### config.mk
export PLATFORM = asap7
export DESIGN_NAME = alu_op_scheduler
export DESIGN_NICKNAME = d
export VERILOG_FILES = /design/src/rtl/alu_pkg.sv /design/src/rtl/alu_iter_muldiv.sv /design/src/rtl/alu_op_scheduler.sv
export SDC_FILE = /design/constraint.sdc
export NUM_CORES = 1
export LEC_CHECK = 0
export CORE_UTILIZATION = 59
export CORNER = TC
export CTS_BUF_LIST = BUFx4_ASAP7_75t_R
export DETAILED_ROUTE_END_ITERATION = 16
export DONT_BUFFER_PORTS = 1
export GPL_ROUTABILITY_DRIVEN = 0
export PLACE_DENSITY_LB_ADDON = 0.08
export SLEW_MARGIN = 20
export SYNTH_ARGS = -nofsm -noshare
export SYNTH_HDL_FRONTEND = slang
export SYNTH_HIERARCHICAL = 1
export SYNTH_MINIMUM_KEEP_SIZE = 0
export SYNTH_SLANG_ARGS = --single-unit
### constraint.sdc
# times in ps, capacitances in fF
create_clock -name clk -period 610 [get_ports clk]
set_input_delay 122 -clock clk [delete_from_list [all_inputs] [get_ports clk]]
set_output_delay 122 -clock clk [all_outputs]
set_load 2 [all_outputs]
### src/rtl/alu_pkg.sv
// Shared opcodes and scheduler state encodings
// for the ALU operation scheduler.
package alu_pkg;

  localparam logic [2:0] OP_NOT  = 3'b000;
  localparam logic [2:0] OP_AND  = 3'b001;
  localparam logic [2:0] OP_OR   = 3'b010;
  localparam logic [2:0] OP_ADD  = 3'b011;
  localparam logic [2:0] OP_SUB  = 3'b100;
  localparam logic [2:0] OP_MUL  = 3'b101;
  localparam logic [2:0] OP_DIV  = 3'b110;
  localparam logic [2:0] OP_RSVD = 3'b111;

  typedef enum logic [1:0] {
    ST_IDLE = 2'd0,
    ST_EXEC = 2'd1,
    ST_ITER = 2'd2,
    ST_RESP = 2'd3
  } state_t;

  function automatic logic is_alu_op(
    input logic [2:0] op
  );
    return op <= OP_SUB;
  endfunction

endpackage

### src/rtl/alu_iter_muldiv.sv
// Iterative unsigned multiply (shift-add) and
// restoring divide, one bit per cycle.
module alu_iter_muldiv
  import alu_pkg::*;
#(
  parameter int WIDTH    = 32,
  parameter int ITER_CYC = 32
) (
  input  logic             clk,
  input  logic             rst_n,
  input  logic             start,
  input  logic             is_div,
  input  logic [WIDTH-1:0] a,
  input  logic [WIDTH-1:0] b,
  output logic             busy,
  output logic             done,
  output logic [WIDTH-1:0] result
);

  localparam int CW =
    (ITER_CYC > 1) ? $clog2(ITER_CYC) : 1;
  localparam logic [CW-1:0] CNT_LAST =
    CW'(ITER_CYC - 1);

  logic             r_busy;
  logic             r_div;
  logic [CW-1:0]    r_cnt;
  logic [WIDTH-1:0] r_acc;
  logic [WIDTH-1:0] r_sh;
  logic [WIDTH-1:0] r_opd;

  logic [WIDTH:0]   w_rem_sh;
  logic             w_fits;
  logic [WIDTH-1:0] w_acc_nxt;
  logic [WIDTH-1:0] w_sh_nxt;

  // acc: product / remainder, sh: multiplier / dividend->quotient
  always_comb begin
    w_rem_sh  = {r_acc, r_sh[WIDTH-1]};
    w_fits    = (w_rem_sh >= {1'b0, r_opd});
    w_acc_nxt = {r_acc[WIDTH-2:0], 1'b0}
              + (r_sh[WIDTH-1] ? r_opd : '0);
    w_sh_nxt  = {r_sh[WIDTH-2:0], 1'b0};
    if (r_div) begin
      w_acc_nxt = w_fits
                ? (w_rem_sh[WIDTH-1:0] - r_opd)
                : w_rem_sh[WIDTH-1:0];
      w_sh_nxt  = {r_sh[WIDTH-2:0], w_fits};
    end
  end

  assign busy   = r_busy;
  assign done   = r_busy & (r_cnt == CNT_LAST);
  assign result = r_div ? w_sh_nxt : w_acc_nxt;

  always_ff @(posedge clk) begin
    if (!rst_n) begin
      r_busy <= 1'b0;
      r_div  <= 1'b0;
      r_cnt  <= '0;
      r_acc  <= '0;
      r_sh   <= '0;
      r_opd  <= '0;
    end else if (start) begin
      r_busy <= 1'b1;
      r_div  <= is_div;
      r_cnt  <= '0;
      r_acc  <= '0;
      r_sh   <= is_div ? a : b;
      r_opd  <= is_div ? b : a;
    end else if (r_busy) begin
      r_acc <= w_acc_nxt;
      r_sh  <= w_sh_nxt;
      if (done) begin
        r_busy <= 1'b0;
        r_cnt  <= '0;
      end else begin
        r_cnt <= r_cnt + 1'b1;
      end
    end
  end

endmodule

### src/rtl/alu_op_scheduler.sv
// Round-robin scheduler sharing one ALU and an
// iterative MUL/DIV unit between two requesters.
module alu_op_scheduler
  import alu_pkg::*;
#(
  parameter int WIDTH    = 32,
  parameter int ITER_CYC = 32
) (
  input  logic             clk,
  input  logic             rst_n,
  input  logic             req0_valid,
  output logic             req0_ready,
  input  logic [WIDTH-1:0] req0_a,
  input  logic [WIDTH-1:0] req0_b,
  input  logic [2:0]       req0_op,
  input  logic             req1_valid,
  output logic             req1_ready,
  input  logic [WIDTH-1:0] req1_a,
  input  logic [WIDTH-1:0] req1_b,
  input  logic [2:0]       req1_op,
  output logic [WIDTH-1:0] alu_a,
  output logic [WIDTH-1:0] alu_b,
  output logic [2:0]       alu_op,
  input  logic [WIDTH-1:0] alu_result,
  output logic             rsp_valid,
  input  logic             rsp_ready,
  output logic [WIDTH-1:0] rsp_data,
  output logic             rsp_id,
  output logic             rsp_err
);

  state_t           r_state;
  state_t           w_state_nxt;
  logic             r_rr;
  logic [WIDTH-1:0] r_a;
  logic [WIDTH-1:0] r_b;
  logic [2:0]       r_op;
  logic             r_id;
  logic [WIDTH-1:0] r_rsp_data;
  logic             r_rsp_err;

  logic             w_any;
  logic             w_both;
  logic             w_gnt;
  logic             w_accept;
  logic [WIDTH-1:0] w_in_a;
  logic [WIDTH-1:0] w_in_b;
  logic [2:0]       w_in_op;
  logic             w_in_alu;
  logic             w_in_iter;
  logic             w_in_err;

  logic             w_md_busy;
  logic             w_md_done;
  logic [WIDTH-1:0] w_md_result;

  always_comb begin
    w_any     = req0_valid | req1_valid;
    w_both    = req0_valid & req1_valid;
    w_gnt     = w_both ? r_rr : req1_valid;
    w_accept  = rst_n & (r_state == ST_IDLE)
              & w_any;
    w_in_a    = w_gnt ? req1_a  : req0_a;
    w_in_b    = w_gnt ? req1_b  : req0_b;
    w_in_op   = w_gnt ? req1_op : req0_op;
    w_in_alu  = is_alu_op(w_in_op);
    w_in_iter = (w_in_op == OP_MUL)
              | ((w_in_op == OP_DIV)
                 & (w_in_b != '0));
    w_in_err  = ~w_in_alu & ~w_in_iter;
  end

  assign req0_ready = w_accept & ~w_gnt;
  assign req1_ready = w_accept &  w_gnt;

  always_comb begin
    w_state_nxt = r_state;
    unique case (r_state)
      ST_IDLE: begin
        if (w_accept) begin
          unique case (1'b1)
            w_in_alu:  w_state_nxt = ST_EXEC;
            w_in_iter: w_state_nxt = ST_ITER;
            default:   w_state_nxt = ST_RESP;
          endcase
        end
      end
      ST_EXEC: w_state_nxt = ST_RESP;
      ST_ITER: begin
        if (w_md_done | ~w_md_busy)
          w_state_nxt = ST_RESP;
      end
      ST_RESP: begin
        if (rsp_ready)
          w_state_nxt = ST_IDLE;
      end
      default: w_state_nxt = ST_IDLE;
    endcase
  end

  always_ff @(posedge clk) begin
    if (!rst_n) begin
      r_state    <= ST_IDLE;
      r_rr       <= 1'b0;
      r_a        <= '0;
      r_b        <= '0;
      r_op       <= OP_NOT;
      r_id       <= 1'b0;
      r_rsp_data <= '0;
      r_rsp_err  <= 1'b0;
    end else begin
      r_state <= w_state_nxt;
      if (w_accept) begin
        r_a  <= w_in_a;
        r_b  <= w_in_b;
        r_op <= w_in_op;
        r_id <= w_gnt;
        if (w_both)
          r_rr <= ~w_gnt;
        // error results skip execution entirely
        if (w_in_err) begin
          r_rsp_data <= (w_in_op == OP_RSVD)
                      ? '0 : '1;
          r_rsp_err  <= 1'b1;
        end
      end
      if (r_state == ST_EXEC) begin
        r_rsp_data <= alu_result;
        r_rsp_err  <= 1'b0;
      end
      if ((r_state == ST_ITER)
          && (w_state_nxt == ST_RESP)) begin
        r_rsp_data <= w_md_result;
        r_rsp_err  <= 1'b0;
      end
    end
  end

  assign alu_a     = r_a;
  assign alu_b     = r_b;
  assign alu_op    = r_op;
  assign rsp_valid = (r_state == ST_RESP);
  assign rsp_data  = r_rsp_data;
  assign rsp_id    = r_id;
  assign rsp_err   = r_rsp_err;

  alu_iter_muldiv #(
    .WIDTH    (WIDTH),
    .ITER_CYC (ITER_CYC)
  ) u_muldiv (
    .clk    (clk),
    .rst_n  (rst_n),
    .start  (w_accept & w_in_iter),
    .is_div (w_in_op == OP_DIV),
    .a      (w_in_a),
    .b      (w_in_b),
    .busy   (w_md_busy),
    .done   (w_md_done),
    .result (w_md_result)
  );

endmodule

==> qor.txt <==
Outcome = complete, no violations
Filler cell count in the final layout = 2,533
RSZ-0062 raised after global routing = no
Vias in the first global route = 18,700
Register clock-pin slew on the reported worst setup and hold paths = 17 ps
Crit Path Max Fanout = 92
CP startpoint kind = register
Final-stage net count = 2,440
Area grow syn2layout = 0.198%
Drt drc = 0
Cts hold-fix bufs = 0
Die area = 552 um2
Pleak = 259 nW
DRT iter0 DRCs = 611
Achievable Freq = 1.76 GHz
R2r startpoint = r_rr
Reg2Reg Setup Slack = 42 ps
CTS root buffer = BUFx4
GRT overflow = 0
Least-Margin Pin Slew = 202 ps
H-Tree Depth = 2
Async set-reset flop share out of synthesis = 0
# resized after CTS = 0
Worst Reg2Reg Path Length in Cells = 11
Psw = 0.000711 W
Dpl cells = 2,383
Largest family of logic cells by synthesized area = compound AO/OA/AOI/OAI gates
Routed Wire Length = 7.62 mm
Syn Inst Count = 2,374
Total nets after synthesis = 2,547
Vias/cell = 8.98
Min Tclk post-route = 568 ps
Post-synthesis cell type count = 47
Worst EP arrival = 650 ps
Endpoints failing setup = 0
CTS tree = done
Final period utilization = 0.931
N_diodes = 0
Initial Utilization = 0.596
Crit path kind = reg2reg
Pwr/cell area = 6740 mW/mm2
First-pass GRT wire length = 11.0 mm
Post-Layout Cell Count = 2,455
HP Start = req1_op[2]
Via Count = 22,000
Synth Cell Area = 273 um2
Pre-antenna DRT Iters = 4
Max IR drop VDD = 0.00458 V
Ports = 275
Clk buf depth = 3
Simple-Gate Fraction of Synth Area = 0.256
Core area = 457 um2
Area of the multi-input gates = 184 um2
Hold WC Path Type = in2reg
Detail Route Antenna Nets = 0
DP HPWL = 5.75 mm
Post-CTS Setup Inserts = 0
Max-Cap Viols = 0
Combinational share of power = 0.506
Register Area = 60.4 um2
Setup_tns = 0 ps
GR Util All Layers = 0.157
Num CTS Buffers = 40
Num rows = 79
Clock Sink Count = 207
Mean post-synth cell area = 0.115 um2
Hold Fails Final Rpt = 0
CP Capture Type = register
Total number of yosys warnings = 33
Crit path from = r_rr
FF-to-FF End = u_muldiv/r_opd[10]
Largest net degree at the start of global routing = 139
Compound-Gate Fraction of Synth Area = 0.327
Die H = 23.5 um
Final core utilization = 0.597
Int Power = 0.00113 W
WP data required = 692 ps
Register area share after synthesis = 0.221
Sw frac = 0.386
Seq cells post-synth = 207
Wire per inst = 3.10 um
Ratio of cells with drive above 1 in the final layout = 0.338
Clock power share = 0.190
Part of the power in registers = 0.304
End point of the critical path = u_muldiv/r_opd[10]
Post-synthesis xor/xnor area fraction = 0.0760
Die Wd = 23.5 um
Adder-cell share of the synthesized area = 0.0169
Ys flop type = DFFHQNx1
Max-slew violation count = 0
Number of buffers added on ports = 0
Worst rel slew slack = 0.368
Skew final = 7.28 ps
Worst-Skew Late Latency = 99 ps
==> layout make-up <==
type | instances | area share
Inverter | 270 | 0.0434
Tap cell | 158 | 0.0169
Multi-Input combinational cell | 1696 | 0.674
Sequential cell | 207 | 0.221
Clock buffer | 64 | 0.0239
Clock inverter | 8 | 0.00181
Timing Repair Buffer | 52 | 0.0190
==> synth_stat cells (2+ instances only) <==
library cell | instances | area share
INVx1 | 267 | 0.043
AO21x1 | 249 | 0.080
DFFHQNx1 | 207 | 0.22
AND3x1 | 203 | 0.065
BUFx2 | 160 | 0.043
OA211x2 | 143 | 0.061
NAND2x1 | 129 | 0.041
OA21x2 | 126 | 0.047
XNOR2x2 | 114 | 0.067
NOR2x1 | 107 | 0.034
AND2x2 | 98 | 0.031
OR3x1 | 90 | 0.029
AOI21x1 | 56 | 0.024
OR2x2 | 56 | 0.018
AO221x1 | 52 | 0.028
OR4x1 | 38 | 0.014
MAJx2 | 32 | 0.015
OAI21x1 | 23 | 0.0098
AND4x1 | 21 | 0.0079
AO31x2 | 21 | 0.018
BUFx3 | 21 | 0.0067
AO22x1 | 16 | 0.0077
AO32x1 | 16 | 0.0068
AO211x2 | 14 | 0.012
BUFx6f | 14 | 0.0075
OA31x2 | 14 | 0.011
XOR2x2 | 12 | 0.0071
NOR3x1 | 11 | 0.0065
AOI211x1 | 10 | 0.0064
OR5x1 | 8 | 0.0034
AOI221x1 | 7 | 0.0052
BUFx4f | 5 | 0.0021
OA22x2 | 5 | 0.0027
NAND3x1 | 4 | 0.0024
AND5x1 | 3 | 0.0013
AOI22x1 | 3 | 0.0016
INVx2 | 3 | 0.00064
OA222x2 | 3 | 0.0019
XNOR2x1 | 3 | 0.0019
AO33x2 | 2 | 0.0011
FAx1 | 2 | 0.0015
==> layout by cell type, fill, tap and decap left out, types with 98 or more instances in the layout <==
cell      netlist  routed
OA21x2        126     126
NAND2x1       129     129
INVx1         267     266
AND2x2         98      98
NOR2x1        107     107
AO21x1        249     248
OA211x2       143     143
DFFHQNx1      207     204
AND3x1        203     203
XNOR2x2       114     114
==> worst max-delay path, cell delays in order, from the launching register on <==
cell and delay [ps]:
DFFHQNx1 67, NAND2x1 16, BUFx10 29, AO21x1 42, AO22x1 32, OR4x1 54
AO32x1 38, AND2x2 23, BUFx6f 31, OA211x2 84, INVx1 15, OA211x2 28
==> power by group through the flow <==
stage / Clock, W / Combinational [W] / Sequential, W
floorplan: 0 / 0.000859 / 0.000558
global placement: 0 / 0.000916 / 0.000574
detailed placement: 0 / 0.000921 / 0.000574
CTS: 0.000351 / 0.000923 / 0.000559
global route: 0.000367 / 0.000961 / 0.000563
finish: 0.000350 / 0.000933 / 0.000560
==> metal layers <==
| layer | routed length, um | vias up | track usage |
|---|---|---|---|
| M7 | 0 | - | 0 |
| M6 | 5 | 4 | 0.00111 |
| M5 | 350 | 2 | 0.0448 |
| M4 | 990 | 325 | 0.0469 |
| M3 | 3700 | 1723 | 0.321 |
| M2 | 2580 | 11900 | 0.351 |
| M1 | - | 8112 | - |
==> through the flow <==
stage / instance area, um2 / setup slack [ps] / hold slack [ps] / total power, W
after floorplan: 273 / 4.45 / 53.1 / 0.00142
after global placement: 266 / 59.9 / 55.0 / 0.00149
after detailed placement: 266 / 57.6 / 56.2 / 0.00150
after CTS: 273 / 59.1 / 33.7 / 0.00183
after global routing: 273 / 43.4 / 30.6 / 0.00189
final: 273 / 42.3 / 36.3 / 0.00184
==> flip-flops by register name, summed over array words and instances (netlist names), 3 cells and up <==
register	flops
alu_a	32
alu_b	32
alu_op	3
rsp_data	32
u_muldiv/r_acc	32
u_muldiv/r_cnt	5
u_muldiv/r_opd	32
u_muldiv/r_sh	32
==> logic make-up (layout without fill, tap and decap cells) <==
group                    count (synthesis)  after routing
AO/OA/AOI/OAI                          764            764
XOR/XNOR                               129            129
adder cells (fa/ha/maj)                 34             34
buffers and inverters                  471            394
flip-flops                             207            207
AND/OR/NAND/NOR                        769            769
==> worst min-delay path by stage <==
| stage | end | slack (ps) | cells after the start |
|---|---|---|---|
| 2_1_floorplan | u_muldiv/r_sh[20] | 53 | 1 |
| 3_3_place_gp | u_muldiv/r_sh[20] | 55 | 1 |
| 3_5_place_dp | u_muldiv/r_sh[21] | 56 | 1 |
| 4_1_cts | rsp_id | 34 | 1 |
| 5_1_grt | alu_op[2] | 31 | 2 |
| 6_report | alu_op[2] | 36 | 2 |
(Power assumes the default switching activity.)
